$ cat src/rtl/load_data_unit_pkg.sv
// Shared types for the load data unit: memory op encoding, FSM states, alignment helper.
package CorePack;

  typedef enum logic [2:0] {
    MEM_NO = 3'd0,
    MEM_B  = 3'd1,
    MEM_H  = 3'd2,
    MEM_W  = 3'd3,
    MEM_D  = 3'd4,
    MEM_UB = 3'd5,
    MEM_UH = 3'd6,
    MEM_UW = 3'd7
  } mem_op_enum;

  typedef enum logic [1:0] {
    IDLE = 2'd0,
    REQ  = 2'd1,
    WAIT = 2'd2,
    DONE = 2'd3
  } load_state_t;

  // True when the access is not naturally aligned for its size.
  function automatic logic is_misaligned(input mem_op_enum op, input logic [2:0] off);
    case (op)
      MEM_H, MEM_UH: return off[0];
      MEM_W, MEM_UW: return |off[1:0];
      MEM_D:         return |off;
      default:       return 1'b0;
    endcase
  endfunction

endpackage

$ cat src/rtl/load_data_unit_if.sv
// Load request/response and data-memory read bus; ld_misalign exists only with LOAD_MISALIGN_CHECK_EN.
interface load_data_unit_if
  import CorePack::*;
#(
  parameter int ADDR_WIDTH = 64
);
  logic                  ld_req_valid;
  logic                  ld_req_ready;
  logic [ADDR_WIDTH-1:0] ld_addr;
  mem_op_enum            ld_op;
  logic                  mem_rd_req_valid;
  logic                  mem_rd_req_ready;
  logic [ADDR_WIDTH-1:0] mem_rd_addr;
  logic                  mem_rd_resp_valid;
  logic [63:0]           mem_rd_resp_data;
  logic                  ld_resp_valid;
  logic [63:0]           ld_resp_data;
`ifdef LOAD_MISALIGN_CHECK_EN
  logic                  ld_misalign;

  modport master (
    output ld_req_valid, ld_addr, ld_op, mem_rd_req_ready, mem_rd_resp_valid, mem_rd_resp_data,
    input  ld_req_ready, mem_rd_req_valid, mem_rd_addr, ld_resp_valid, ld_resp_data, ld_misalign
  );
  modport slave (
    input  ld_req_valid, ld_addr, ld_op, mem_rd_req_ready, mem_rd_resp_valid, mem_rd_resp_data,
    output ld_req_ready, mem_rd_req_valid, mem_rd_addr, ld_resp_valid, ld_resp_data, ld_misalign
  );
`else
  modport master (
    output ld_req_valid, ld_addr, ld_op, mem_rd_req_ready, mem_rd_resp_valid, mem_rd_resp_data,
    input  ld_req_ready, mem_rd_req_valid, mem_rd_addr, ld_resp_valid, ld_resp_data
  );
  modport slave (
    input  ld_req_valid, ld_addr, ld_op, mem_rd_req_ready, mem_rd_resp_valid, mem_rd_resp_data,
    output ld_req_ready, mem_rd_req_valid, mem_rd_addr, ld_resp_valid, ld_resp_data
  );
`endif
endinterface

$ cat src/rtl/load_data_unit_data_trunc.sv
// Combinational lane select plus sign/zero extension of a 64-bit memory doubleword.
module data_trunc
  import CorePack::*;
(
  input  logic [63:0] data,
  input  logic [2:0]  offset,
  input  mem_op_enum  op,
  output logic [63:0] result
);
  logic [7:0]  byte_lane [8];
  logic [15:0] half_lane [4];
  logic [31:0] word_lane [2];

  for (genvar gi = 0; gi < 8; gi++) begin : g_byte
    assign byte_lane[gi] = data[gi*8 +: 8];
  end
  for (genvar gi = 0; gi < 4; gi++) begin : g_half
    assign half_lane[gi] = data[gi*16 +: 16];
  end
  for (genvar gi = 0; gi < 2; gi++) begin : g_word
    assign word_lane[gi] = data[gi*32 +: 32];
  end

  logic [7:0]  byte_sel;
  logic [15:0] half_sel;
  logic [31:0] word_sel;

  // Unused low bits drop out here: halfwords ignore offset[0], words ignore offset[1:0].
  assign byte_sel = byte_lane[offset];
  assign half_sel = half_lane[offset[2:1]];
  assign word_sel = word_lane[offset[2]];

  always_comb begin
    result = '0;
    case (op)
      MEM_B:   result = {{56{byte_sel[7]}}, byte_sel};
      MEM_UB:  result = {56'd0, byte_sel};
      MEM_H:   result = {{48{half_sel[15]}}, half_sel};
      MEM_UH:  result = {48'd0, half_sel};
      MEM_W:   result = {{32{word_sel[31]}}, word_sel};
      MEM_UW:  result = {32'd0, word_sel};
      MEM_D:   result = data;
      default: result = '0;
    endcase
  end
endmodule

$ cat src/rtl/load_data_unit.sv
// Load data unit: accepts a load, issues an aligned doubleword read, returns the extracted result.
// Optional misaligned-load trap when LOAD_MISALIGN_CHECK_EN is defined.
module load_data_unit
  import CorePack::*;
#(
  parameter int ADDR_WIDTH = 64
)(
  input  logic             clk,
  input  logic             rst,
  load_data_unit_if.slave  bus
);
  load_state_t           state_reg, state_next;
  logic [ADDR_WIDTH-1:0] addr_reg, addr_next;
  mem_op_enum            op_reg, op_next;
  logic [63:0]           result_reg, result_next;
  logic [63:0]           trunc_result;
`ifdef LOAD_MISALIGN_CHECK_EN
  logic                  misalign_reg, misalign_next;
`endif

  data_trunc u_data_trunc (
    .data   (bus.mem_rd_resp_data),
    .offset (addr_reg[2:0]),
    .op     (op_reg),
    .result (trunc_result)
  );

  always_ff @(posedge clk) begin
    if (rst) begin
      state_reg <= IDLE;
    end else begin
      state_reg <= state_next;
    end
  end

  always_ff @(posedge clk) begin
    if (rst) begin
      addr_reg     <= '0;
      op_reg       <= MEM_NO;
      result_reg   <= '0;
`ifdef LOAD_MISALIGN_CHECK_EN
      misalign_reg <= 1'b0;
`endif
    end else begin
      addr_reg     <= addr_next;
      op_reg       <= op_next;
      result_reg   <= result_next;
`ifdef LOAD_MISALIGN_CHECK_EN
      misalign_reg <= misalign_next;
`endif
    end
  end

  always_comb begin
    state_next    = state_reg;
    addr_next     = addr_reg;
    op_next       = op_reg;
    result_next   = result_reg;
`ifdef LOAD_MISALIGN_CHECK_EN
    misalign_next = misalign_reg;
`endif
    case (state_reg)
      IDLE: begin
        if (bus.ld_req_valid && bus.ld_op != MEM_NO) begin
          addr_next  = bus.ld_addr;
          op_next    = bus.ld_op;
          state_next = REQ;
`ifdef LOAD_MISALIGN_CHECK_EN
          misalign_next = 1'b0;
          // Misaligned loads skip memory entirely and report a zero result.
          if (is_misaligned(bus.ld_op, bus.ld_addr[2:0])) begin
            misalign_next = 1'b1;
            result_next   = '0;
            state_next    = DONE;
          end
`endif
        end
      end
      REQ: begin
        if (bus.mem_rd_req_ready) begin
          state_next = WAIT;
        end
      end
      WAIT: begin
        if (bus.mem_rd_resp_valid) begin
          result_next = trunc_result;
          state_next  = DONE;
        end
      end
      DONE:    state_next = IDLE;
      default: state_next = IDLE;
    endcase
  end

  assign bus.ld_req_ready     = (state_reg == IDLE);
  assign bus.mem_rd_req_valid = (state_reg == REQ);
  assign bus.mem_rd_addr      = {addr_reg[ADDR_WIDTH-1:3], 3'b000};
  assign bus.ld_resp_valid    = (state_reg == DONE);
  assign bus.ld_resp_data     = result_reg;
`ifdef LOAD_MISALIGN_CHECK_EN
  assign bus.ld_misalign      = (state_reg == DONE) && misalign_reg;
`endif
endmodule

$ cat src/flat_wrapper.sv
// flat-port wrapper written by rule: the top's interface ports become plain ports
module load_data_unit_flat import CorePack::*;
#(
  parameter int ADDR_WIDTH = 64
)
  (clk, rst, bus_ld_req_valid, bus_ld_addr, bus_ld_op, bus_mem_rd_req_ready, bus_mem_rd_resp_valid, bus_mem_rd_resp_data, bus_ld_req_ready, bus_mem_rd_req_valid, bus_mem_rd_addr, bus_ld_resp_valid, bus_ld_resp_data);
  load_data_unit_if #(.ADDR_WIDTH(ADDR_WIDTH)) bus_i ();
  input  logic clk;
  input  logic rst;
  input wire logic [$bits(bus_i.ld_req_valid)-1:0] bus_ld_req_valid;
  input wire logic [$bits(bus_i.ld_addr)-1:0] bus_ld_addr;
  input wire logic [$bits(bus_i.ld_op)-1:0] bus_ld_op;
  input wire logic [$bits(bus_i.mem_rd_req_ready)-1:0] bus_mem_rd_req_ready;
  input wire logic [$bits(bus_i.mem_rd_resp_valid)-1:0] bus_mem_rd_resp_valid;
  input wire logic [$bits(bus_i.mem_rd_resp_data)-1:0] bus_mem_rd_resp_data;
  output wire logic [$bits(bus_i.ld_req_ready)-1:0] bus_ld_req_ready;
  output wire logic [$bits(bus_i.mem_rd_req_valid)-1:0] bus_mem_rd_req_valid;
  output wire logic [$bits(bus_i.mem_rd_addr)-1:0] bus_mem_rd_addr;
  output wire logic [$bits(bus_i.ld_resp_valid)-1:0] bus_ld_resp_valid;
  output wire logic [$bits(bus_i.ld_resp_data)-1:0] bus_ld_resp_data;
  assign bus_i.ld_req_valid = bus_ld_req_valid;
  assign bus_i.ld_addr = bus_ld_addr;
  assign bus_i.ld_op = bus_ld_op;
  assign bus_i.mem_rd_req_ready = bus_mem_rd_req_ready;
  assign bus_i.mem_rd_resp_valid = bus_mem_rd_resp_valid;
  assign bus_i.mem_rd_resp_data = bus_mem_rd_resp_data;
  assign bus_ld_req_ready = bus_i.ld_req_ready;
  assign bus_mem_rd_req_valid = bus_i.mem_rd_req_valid;
  assign bus_mem_rd_addr = bus_i.mem_rd_addr;
  assign bus_ld_resp_valid = bus_i.ld_resp_valid;
  assign bus_ld_resp_data = bus_i.ld_resp_data;
  load_data_unit #(.ADDR_WIDTH(ADDR_WIDTH)) u_core (.clk(clk), .rst(rst), .bus(bus_i));
endmodule
$ cat config.mk
export PLATFORM = ihp-sg13g2
export DESIGN_NAME = load_data_unit_flat
export DESIGN_NICKNAME = d
export VERILOG_FILES = /design/src/rtl/load_data_unit_pkg.sv /design/src/rtl/load_data_unit_if.sv /design/src/rtl/load_data_unit_data_trunc.sv /design/src/rtl/load_data_unit.sv /design/src/flat_wrapper.sv
export SDC_FILE = /design/constraint.sdc
export NUM_CORES = 1
export LEC_CHECK = 0
export ABC_CLOCK_PERIOD_IN_PS = 3450
export BUFFER_PORTS_ARGS = -buffer_cell sg13g2_buf_2
export CORE_MARGIN = 22
export CORE_UTILIZATION = 35
export DETAILED_ROUTE_END_ITERATION = 8
export PLACE_DENSITY_LB_ADDON = 0.12
export REMOVE_ABC_BUFFERS = 1
export SLEW_MARGIN = 5
export SYNTH_ARGS = -nofsm -noshare
export SYNTH_HDL_FRONTEND = slang
export SYNTH_HIERARCHICAL = 1
export SYNTH_SLANG_ARGS = --single-unit
$ cat constraint.sdc
create_clock -name clk -period 3.45 [get_ports clk]
set_input_delay 0.69 -clock clk [delete_from_list [all_inputs] [get_ports clk]]
set_output_delay 0.69 -clock clk [all_outputs]
set_load 0.1 [all_outputs]
# Word-level counts from Yosys, hierarchy flattened
# Index checks and enable logic that the tools add are counted.
word_totals:
  reg_bits: 133
  in_bits: 136
  out_inout_bits: 131
  elab_cells: 43
op_classes:
  order_cmp: 3
  n_eq_ne: 13
  n_mux: 14
  bitwise_logic: 3
  reduce_logical: 6
ops:
  columns: ["op", "count"]
  rows:
  - ["$pmux 64 s7", 1]
  - ["$mux 32", 3]
  - ["$bmux 16 s2", 1]
  - ["$mux 16", 2]
  - ["$bmux 8 s3", 1]
  - ["$mux 8", 2]
  - ["$eq 3x3->1 const B", 4]
  - ["$pmux 2 s4", 1]
  - ["$eq 3x2->1 const B", 2]
  - ["$mux 2", 3]
  - ["$eq 2x2->1 const B", 2]
  - ["$ge 4x4->1 const B", 1]
  - ["$ne 2x2->1 const B", 2]
  - ["$not 3->4", 1]
  - ["$reduce_and 2->1", 2]
  - ["$eq 3x1->1 const B", 1]
  - ["$ge 3x3->1 const B", 1]
  - ["$not 2->3", 1]
  - ["$reduce_and 3->1", 1]
  - ["$reduce_bool 3->1", 1]
  - ["$eq 2x1->1 const B", 1]
  - ["$ge 2x2->1 const B", 1]
  - ["$logic_not 2->1", 1]
  - ["$ne 2x1->1 const B", 1]
  - ["2 further kinds", 2]

# Depth between registers and ports, before layout
# Gate-level depths: netlist of the first run.
logic_depth:
  ltp_word: 5
  ltp_mapped: 9
  mapped_depth_nobuf: 6

# Hierarchy
# Netlist of the first run, hierarchy kept.
modules_own_cells:
  columns: ["module", "n_inst", "cells_per_inst", "area_each_um2", "seq_area_each_um2"]
  rows:
  - ["load_data_unit", 1, 582, 12134.7, 6515.5]
  - ["data_trunc", 1, 258, 3046.8, 0.0]

# Worst setup path before layout of the first run
# No wires, ideal clock.
synth_timing:
  kind: "register to output"
  startpoint: "register u_core.state_reg[0]"
  endpoint: "output port bus_mem_rd_req_valid"
  arrival_time_ps: 949
  required_time_ps: 2760
  setup_slack_ps: 1811
  path_stages_with_launch: 3
  n_path_buf: 1
  path_cell_list: "dfrbpq_1 > buf_16 > nor2b_1"
synth_between:
  elab_chain_cells: 1
synth_lines:
  columns: ["element", "line", "text"]
  rows:
  - ["start: declaration", "load_data_unit.sv:12", "load_state_t state_reg, state_next;"]
  - ["start signal: assignment", "load_data_unit.sv:32", "state_reg <= state_next;"]
  - ["$eq 2x1->1", "load_data_unit.sv:96", "assign bus.mem_rd_req_valid = (state_reg == REQ);"]
  - ["end: declaration", "flat_wrapper.sv:17", "output wire logic [$bits(bus_i.mem_rd_req_valid)-1:0] bus_mem_rd_req_valid;"]
# Every way passes these cells.

# Worst setup path after layout of the first run
layout_timing:
  startpoint: "register u_core.addr_reg[2]"
  endpoint: "register u_core.result_reg[31] (netlist: u_core/bus.ld_resp_data[31])"
layout_between:
  elab_chain_cells: 5
  elab_cells_between_ends: 13
  classes_between: "mux: 10; bitwise: 3"
layout_lines:
  columns: ["element", "line", "text"]
  rows:
  - ["start: declaration", "load_data_unit.sv:13", "logic [ADDR_WIDTH-1:0] addr_reg, addr_next;"]
  - ["start signal: assignment", "load_data_unit.sv:45", "addr_reg <= addr_next;"]
  - ["$not 3->4 (not written as such) (tied with other cells)", "load_data_unit_data_trunc.sv:29", "assign byte_sel = byte_lane[offset];"]
  - ["$bmux 8 s3 (tied with other cells)", "load_data_unit_data_trunc.sv:29", null]
  - ["$mux 8 (not written as such) (tied with other cells) (2 in a row)", "load_data_unit_data_trunc.sv:29", null]
  - ["$pmux 64 s7 (*)", "load_data_unit_data_trunc.sv:35", "case (op)"]
  - ["via u_core.trunc_result[31]", "load_data_unit.sv:16", "logic [63:0] trunc_result;"]
  - ["end signal: assignment", "load_data_unit.sv:47", "result_reg <= result_next;"]
  - ["end: declaration", "load_data_unit.sv:15", "logic [63:0] result_reg, result_next;"]
# Mark *: on every way through the listed nets, which the timed path passes. The rest lies on a longest branch. The select of a mux whose other input is x is not followed.
# A chain may end at the register's enable or synchronous reset.

==> flow_metrics.env, run 1 <==
export IMPL_worst_pin_slew_ns=0.509
export IMPL_globalplace_congestion=0.583
export IMPL_status="complete, but fails checks"
export IMPL_cts_sinks=133
export IMPL_setup_violations=0
export IMPL_drv_cap=0
export IMPL_cts_setup_buffers=0
export IMPL_drt_iter0_drc=229
export IMPL_top_level_ports=267
export IMPL_num_vias=6585
export IMPL_dp_hpwl_um=30900
export IMPL_rsz0062_at_grt="no"
export IMPL_place_area_mm2=0.0176
export IMPL_leakagePower_nw=1560
export IMPL_max_slew_margin_rel_pct=79.7
export IMPL_start_util_pct=35.8
export IMPL_nets=1387
export IMPL_grt_pass1_vias=7303
export IMPL_yosysSeqAreaShare_pct=42.9
export IMPL_yosysTopAreaCell="dfrbpq_1"
export IMPL_die_area_mm2=0.0636
export IMPL_clock_latency_ns=0.37
export IMPL_fmax_mhz=551
export IMPL_fin_crit_ns=1.82
export IMPL_end_kind="flop"
export IMPL_clkSlewWorstSetupHoldPaths_ns=0.03
export IMPL_synth_flop_cell="dfrbpq_1"
export IMPL_drv_fanout=1
export IMPL_finish_utilization_pct=45.1
export IMPL_clock_path_buffers=3
export IMPL_postSynthCellCount=840
export IMPL_syn_to_final_growth_pct=26.1
export IMPL_ctsResizeCount=0
export IMPL_grt_pass1_wl_um=55100
export IMPL_viasPerCell=5.25
export IMPL_drc=0
export IMPL_placementRows=54
export IMPL_netSwitchingPower_mw=1.07
export IMPL_critPathRequiredTime_ns=3.69
export IMPL_slew_viol_final=0
export IMPL_wl_per_cell_um=29.9
export IMPL_synth_top_area_share_pct=42.9
export IMPL_vdd_ir_drop_max_mv=4.15
export IMPL_synthTopCellsByArea="dfrbpq_1, mux2_1, nor2b_1"
export IMPL_ant_nets=0
export IMPL_yosysUniqueCellTypes=30
export IMPL_num_tap_cells=0
export IMPL_violations="fanout limit"
export IMPL_synthesis_area_mm2=0.0152
export IMPL_portBuffers=263
export IMPL_min_from="u_core/addr_reg[33]$_SDFFE_PP0P_"
export IMPL_clkPwrFrac_pct=39.9
export IMPL_first_pass_iters=4
export IMPL_metal4_usage_pct=0
export IMPL_cts_tree="done"
export IMPL_dieHeight_um=252
export IMPL_ys_ff_latch=133
export IMPL_drive_gt1_share_pct=25.4
export IMPL_final_area_mm2=0.0191
export IMPL_p_seq_share_pct=44.9
export IMPL_startpoint="u_core/addr_reg[2]$_SDFFE_PP0P_"
export IMPL_setup_tns_ns=0
export IMPL_timing_rr_start="u_core/addr_reg[2]$_SDFFE_PP0P_"
export IMPL_grtUsagemetal2_pct=17.5
export IMPL_antenna_found_initial=0
export IMPL_antenna_cells=0
export IMPL_hold_viol_final=0
export IMPL_grtUsagemetal3_pct=13.8
export IMPL_drt_total_wl_um=37500
export IMPL_cts_buffers=49
export IMPL_finClkSkew_ns=0.00642
export IMPL_critical_path_arrival_ns=2.05
export IMPL_period_share_pct=52.6
export IMPL_yosys_warnings=5
export IMPL_p_comb_share_pct=15.1
export IMPL_htree_levels=5
export IMPL_intPower_mw=3.84
export IMPL_chipWidth_um=252
export IMPL_track_usage_pct=7.75
export IMPL_overflow=0
export IMPL_grt_max_degree=17
export IMPL_core_mm2=0.0424
export IMPL_post_synth_cell_area_avg_um2=18.1
export IMPL_cp_start_kind="flop"
export IMPL_hold_class="reg2reg"
export IMPL_cts_hold_buf=0
export IMPL_switching_share_pct=21.8
export IMPL_power_mw=4.91
export IMPL_gr_max_usage_layer="Metal2"
export IMPL_hold_ws_ns=0.377
export IMPL_cp_max_fo=8
export IMPL_worstSetupPathType="reg2reg"
export IMPL_root_buffer="buf_8"
export IMPL_power_density_mw_per_mm2=257
==> routing by layer <==
metal   vias to the layer above  wire length, um
Metal5                        -                0
Metal2                     2909            18400
Metal4                        0              433
Metal1                     3619                -
Metal3                       57            18600
==> cells in the mapped netlist, types with 5 or more instances <==
master and number:
mux2_1 154, mux4_1 14, nand2_1 39, and2_1 5
buf_1 99, buf_16 11, nand3_1 64, inv_1 6
nor2b_1 207, o21ai_1 17, nor2_1 6, a22oi_1 37
dfrbpq_1 133, buf_2 10, buf_8 13
==> metrics by stage <==
step | cells | worst slack [ns]
floorplan | 840 | 0.0499
global placement | 1200 | 1.32
detailed placement | 1200 | 1.28
CTS | 1254 | 1.63
global route | 1254 | 1.47
finish | 1254 | 1.63
==> placed cells by master (no fill, tap or decap), types with 14 or more instances in the layout <==
| cell | Yosys | layout |
|---|---|---|
| dfrbpq_1 | 133 | 133 |
| mux4_1 | 14 | 14 |
| buf_8 | 13 | 33 |
| tiehi | 1 | 133 |
| a22oi_1 | 37 | 37 |
| buf_16 | 11 | 16 |
| buf_1 | 99 | 96 |
| buf_2 | 10 | 264 |
| nand3_1 | 64 | 64 |
| mux2_1 | 154 | 154 |
| nor2b_1 | 207 | 207 |
| nand2_1 | 39 | 39 |
| o21ai_1 | 17 | 17 |
==> power groups by stage <==
stage	clock network, mW	registers [mW]	logic (mW)
2_1_floorplan	0	2.44	0.353
3_3_place_gp	0	2.23	0.745
3_5_place_dp	0	2.23	0.747
4_1_cts	1.99	2.21	0.749
5_1_grt	2.08	2.21	0.794
6_report	1.96	2.21	0.745
==> cell families (layout without fill, tap and decap cells) <==
kind of cell           Yosys count  count (layout)  synth area share (%)
and+or+nand+nor                340             340                  20.2
buffers and inverters          140             420                  10.9
DFF                            133             133                  42.9
other                            2             136                0.0956
muxes                          168             168                  21.9
AOI/OAI and AO/OA               57              57                  3.87
==> worst paths after layout <==
| kind | endpoint | slack, ns | cells after the start |
|---|---|---|---|
| worst max register to register | u_core/bus.ld_resp_data[31]$_SDFFE_PP0P_ | 1.63 | 8 |
| worst max-delay path | u_core/bus.ld_resp_data[31]$_SDFFE_PP0P_ | 1.63 | 8 |
| worst min register to register | u_core/addr_reg[33]$_SDFFE_PP0P_ | 0.38 | 2 |
| worst min-delay path | u_core/addr_reg[33]$_SDFFE_PP0P_ | 0.38 | 2 |
==> layout make-up <==
type | count | area [um2]
multi-input combinational | 565 | 6990
timing repair buffer | 360 | 3090
inverter | 6 | 32.7
tie | 136 | 987
clock inverter | 5 | 27.2
fill | 2631 | 23300
sequential | 133 | 6520
clock buffer | 49 | 1500
==> worst max-delay path, cell delays in order (launching register included) <==
cell,delay [ns]
dfrbpq_1,0.27
buf_1,0.26
buf_1,0.25
and3_1,0.25
buf_1,0.26
a22oi_1,0.11
nand3_1,0.08
mux2_1,0.11
nor2b_1,0.10
No activity file was read; power rests on OpenSTA's default activity.
==> run 2, diff against run 1 <==
--- a/config.mk
+++ b/config.mk
@@ -5,7 +5,8 @@
 export SDC_FILE = /design/constraint.sdc
 export NUM_CORES = 1
 export LEC_CHECK = 0
-export ABC_CLOCK_PERIOD_IN_PS = 3450
+export ABC_AREA = 1
+export ABC_CLOCK_PERIOD_IN_PS = 1700
 export BUFFER_PORTS_ARGS = -buffer_cell sg13g2_buf_2
 export CORE_MARGIN = 22
 export CORE_UTILIZATION = 35
==> constraint.sdc (replaced) <==
create_clock -name clk -period 1.7 [get_ports clk]
set_input_delay 0.34 -clock clk [delete_from_list [all_inputs] [get_ports clk]]
set_output_delay 0.34 -clock clk [all_outputs]
set_load 0.1 [all_outputs]
==> run 2 against run 1 <==
The run still ends with fanout limit unresolved. Hold slack got worse by 0.22 ns. Final area increased by 1.1%. Global-route usage increased by 0.67 points. Via count increased by 24%. Area after synthesis decreased by 2.7%. Maximum frequency increased by 22%. Core utilization increased by 1.1 points. Sequential power increased by 110%. Synthesized cell count increased by 38%.
==> flow_metrics.env, run 2 <==
export IMPL_grt_pass1_vias=8525
export IMPL_drt_iter0_drc=313
export IMPL_r2r_end="u_core/bus.ld_resp_data[63]$_SDFFE_PP0P_"
export IMPL_cts_setup_buffers=0
export IMPL_dieHeight_um=249
export IMPL_nets=1730
export IMPL_antenna_cells=0
export IMPL_syn_to_final_growth_pct=31.0
export IMPL_critPathRequiredTime_ns=1.94
export IMPL_wl_per_cell_um=24.9
export IMPL_status="complete, but fails checks"
export IMPL_p_seq_share_pct=43.2
export IMPL_ys_top_cells_by_count="nand2_1, inv_1, nor2_1"
export IMPL_synth_top_area_share_pct=44.1
export IMPL_track_usage_pct=8.42
export IMPL_finClkSkew_ns=0.00818
export IMPL_timing_rr_start="u_core/addr_reg[2]$_SDFFE_PP0P_"
export IMPL_end_kind="flop"
export IMPL_ys_ff_latch=133
export IMPL_clkPwrFrac_pct=37.1
export IMPL_num_tap_cells=0
export IMPL_min_path_cells=4
export IMPL_root_buffer="buf_8"
export IMPL_whs_endpoint="u_core/state_reg[1]$_SDFFE_PP0P_"
export IMPL_max_slew_margin_rel_pct=80.5
export IMPL_dp_hpwl_um=32800
export IMPL_r2r_worst_path_cells=13
export IMPL_fin_crit_ns=1.49
export IMPL_min_from="rst"
export IMPL_globalplace_congestion=0.567
export IMPL_grt_pass1_wl_um=58900
export IMPL_wl_metal4_um=1070
export IMPL_worst_pin_slew_ns=0.488
export IMPL_htree_levels=5
export IMPL_period_share_pct=87.7
export IMPL_synth_xor_area_share_pct=0
export IMPL_leakagePower_nw=1480
export IMPL_clock_path_buffers=3
export IMPL_drt_total_wl_um=39800
export IMPL_stdcell_count=1597
export IMPL_setup_violations=0
export IMPL_switching_share_pct=26.5
export IMPL_netSwitchingPower_mw=2.85
export IMPL_drv_cap=0
export IMPL_slew_viol_final=0
export IMPL_p_comb_share_pct=19.7
export IMPL_synth_simple_area_share_pct=26.5
export IMPL_portBuffers=263
export IMPL_vdd_ir_drop_max_mv=10.2
export IMPL_clkSlewWorstSetupHoldPaths_ns=0.03
export IMPL_clock_latency_ns=0.37
export IMPL_drv_fanout=1
export IMPL_start_util_pct=35.3
export IMPL_die_area_mm2=0.0622
export IMPL_critical_path_arrival_ns=1.73
export IMPL_synthesis_area_mm2=0.0148
export IMPL_cts_hold_buf=0
export IMPL_synth_compound_area_share_pct=13.0
export IMPL_top_level_ports=267
export IMPL_rsz0062_at_grt="no"
export IMPL_most_common_layout_cells="buf_2, nand2_1, inv_1, nor2_1"
export IMPL_ant_nets=0
export IMPL_placementRows=54
export IMPL_postSynthCellCount=1159
export IMPL_grt_max_degree=17
export IMPL_drc=0
export IMPL_yosys_warnings=5
export IMPL_cts_buffers=49
export IMPL_metal2_length_um=19400
export IMPL_post_synth_cell_area_avg_um2=12.8
export IMPL_final_common_cell="buf_2"
export IMPL_synth_most_common_cell="nand2_1"
export IMPL_core_mm2=0.0418
export IMPL_yosysTopAreaCell="dfrbpq_1"
export IMPL_fill_cells=2708
export IMPL_cp_start_kind="flop"
export IMPL_antenna_found_initial=0
export IMPL_synthTopCellsByArea="dfrbpq_1, nand2_1, nor2_1"
export IMPL_hold_viol_final=0
export IMPL_synth_flop_cell="dfrbpq_1"
export IMPL_intPower_mw=7.89
export IMPL_wl_metal3_um=19400
export IMPL_setup_tns_ns=0
export IMPL_num_vias=8150
export IMPL_viasPerCell=5.10
export IMPL_cts_sinks=133
export IMPL_hold_class="in2reg"
export IMPL_first_pass_iters=4
export IMPL_cp_max_fo=8
export IMPL_worstSetupPathType="reg2reg"
export IMPL_r2r_slack_ns=0.21
export IMPL_cts_tree="done"
export IMPL_overflow=0
export IMPL_chipWidth_um=249
export IMPL_dp_cells=1543
export IMPL_synth_mux_area_fraction_pct=0.246
export IMPL_fmax_mhz=671
export IMPL_power_density_mw_per_mm2=555
export IMPL_yosysSeqAreaShare_pct=44.1
export IMPL_yosysUniqueCellTypes=27
export IMPL_drive_gt1_share_pct=21.2
export IMPL_violations="fanout limit"
export IMPL_synth_comb_area_leader="simple AND/OR/NAND/NOR gates"
==> run 2: cell types whose count changed after synthesis, moves of 98 or more <==
cell,change
nand2_1,+170
nor2_1,+131
inv_1,+174
mux2_1,-152
nor2b_1,-205
a21oi_1,+98
==> run 2: power by group through the flow <==
stage	Sequential, mW	Clock [mW]	Combinational [mW]
detailed placement	4.68	0	2.12
CTS	4.64	4.06	2.12
finish	4.64	3.99	2.11
floorplan	5.38	0	0.755
global route	4.66	4.23	2.30
global placement	4.68	0	2.11
==> run 2: area by class of cell <==
cell class,count,area [um2],area share (%)
Clock inverter,5,27.2,0.141
Clock buffer,49,1500,7.77
Inverter,184,1010,5.23
Multi-Input combinational cell,693,5880,30.4
Sequential cell,133,6520,33.7
Timing Repair Buffer,397,3430,17.7
Tie cell,136,987,5.10
==> run 2: cells by family (layout without fill, tap and decap cells) <==
kind of cell	Yosys count	in the layout
other cells	2	136
buf+inv	331	635
compound gates	208	208
flops	133	133
mux	2	2
simple gates	483	483
==> run 2: worst max path at each step <==
stage / startpoint / endpoint / slack (ns) / depth (start not counted)
floorplan: bus_mem_rd_resp_valid / u_core/bus.ld_resp_data[0]$_SDFFE_PP0P_ / -1.05 / 3
global placement: bus_mem_rd_resp_data[55] / u_core/bus.ld_resp_data[62]$_SDFFE_PP0P_ / 0.15 / 13
detailed placement: bus_mem_rd_resp_data[39] / u_core/bus.ld_resp_data[34]$_SDFFE_PP0P_ / 0.12 / 13
CTS: u_core/state_reg[0]$_SDFFE_PP0P_ / bus_ld_req_ready / 0.18 / 2
global route: u_core/addr_reg[2]$_SDFFE_PP0P_ / u_core/bus.ld_resp_data[39]$_SDFFE_PP0P_ / 0.03 / 13
finish: u_core/addr_reg[2]$_SDFFE_PP0P_ / u_core/bus.ld_resp_data[63]$_SDFFE_PP0P_ / 0.21 / 13
==> run 2: timing repair <==
item	in CTS	in global routing
setup endpoints to repair	0	1
endpoints found under the hold margin	0	0
gates resized for setup	0	1
==> run 2: metal layers <==
layer   track usage [%]  vias up  part of all wire [%]
Metal1                -     4456                     -
Metal2             19.2     3571                    49
Metal3             14.6      123                    49
Metal4            0.283        0                   2.7
Metal5                0        -                     0
==> run 2: worst max-delay path, cell delays in order, from the launching register on <==
cell and delay [ns]:
dfrbpq_1 0.26, inv_2 0.08, nand2_1 0.08, nand3_1 0.10
nand3_1 0.06, nand2_1 0.07, nand2_1 0.07, nand2_2 0.06
o21ai_1 0.12, buf_2 0.16, buf_2 0.15, nand2_1 0.06
inv_1 0.04, a21oi_1 0.06
==> run 2: stage by stage <==
step / utilization [%] / hold slack [ns] / area (um2) / power [mW] / worst slack (ns)
after detailed placement: 42.6 / 0.299 / 17800 / 6.80 / 0.117
after global placement: 42.6 / 0.296 / 17800 / 6.79 / 0.150
after CTS: 46.3 / 0.135 / 19400 / 10.8 / 0.179
final: 46.3 / 0.161 / 19400 / 10.7 / 0.210
after floorplan: - / 0.286 / 14400 / 6.14 / -1.05
after global routing: 46.3 / 0.146 / 19400 / 11.2 / 0.0263
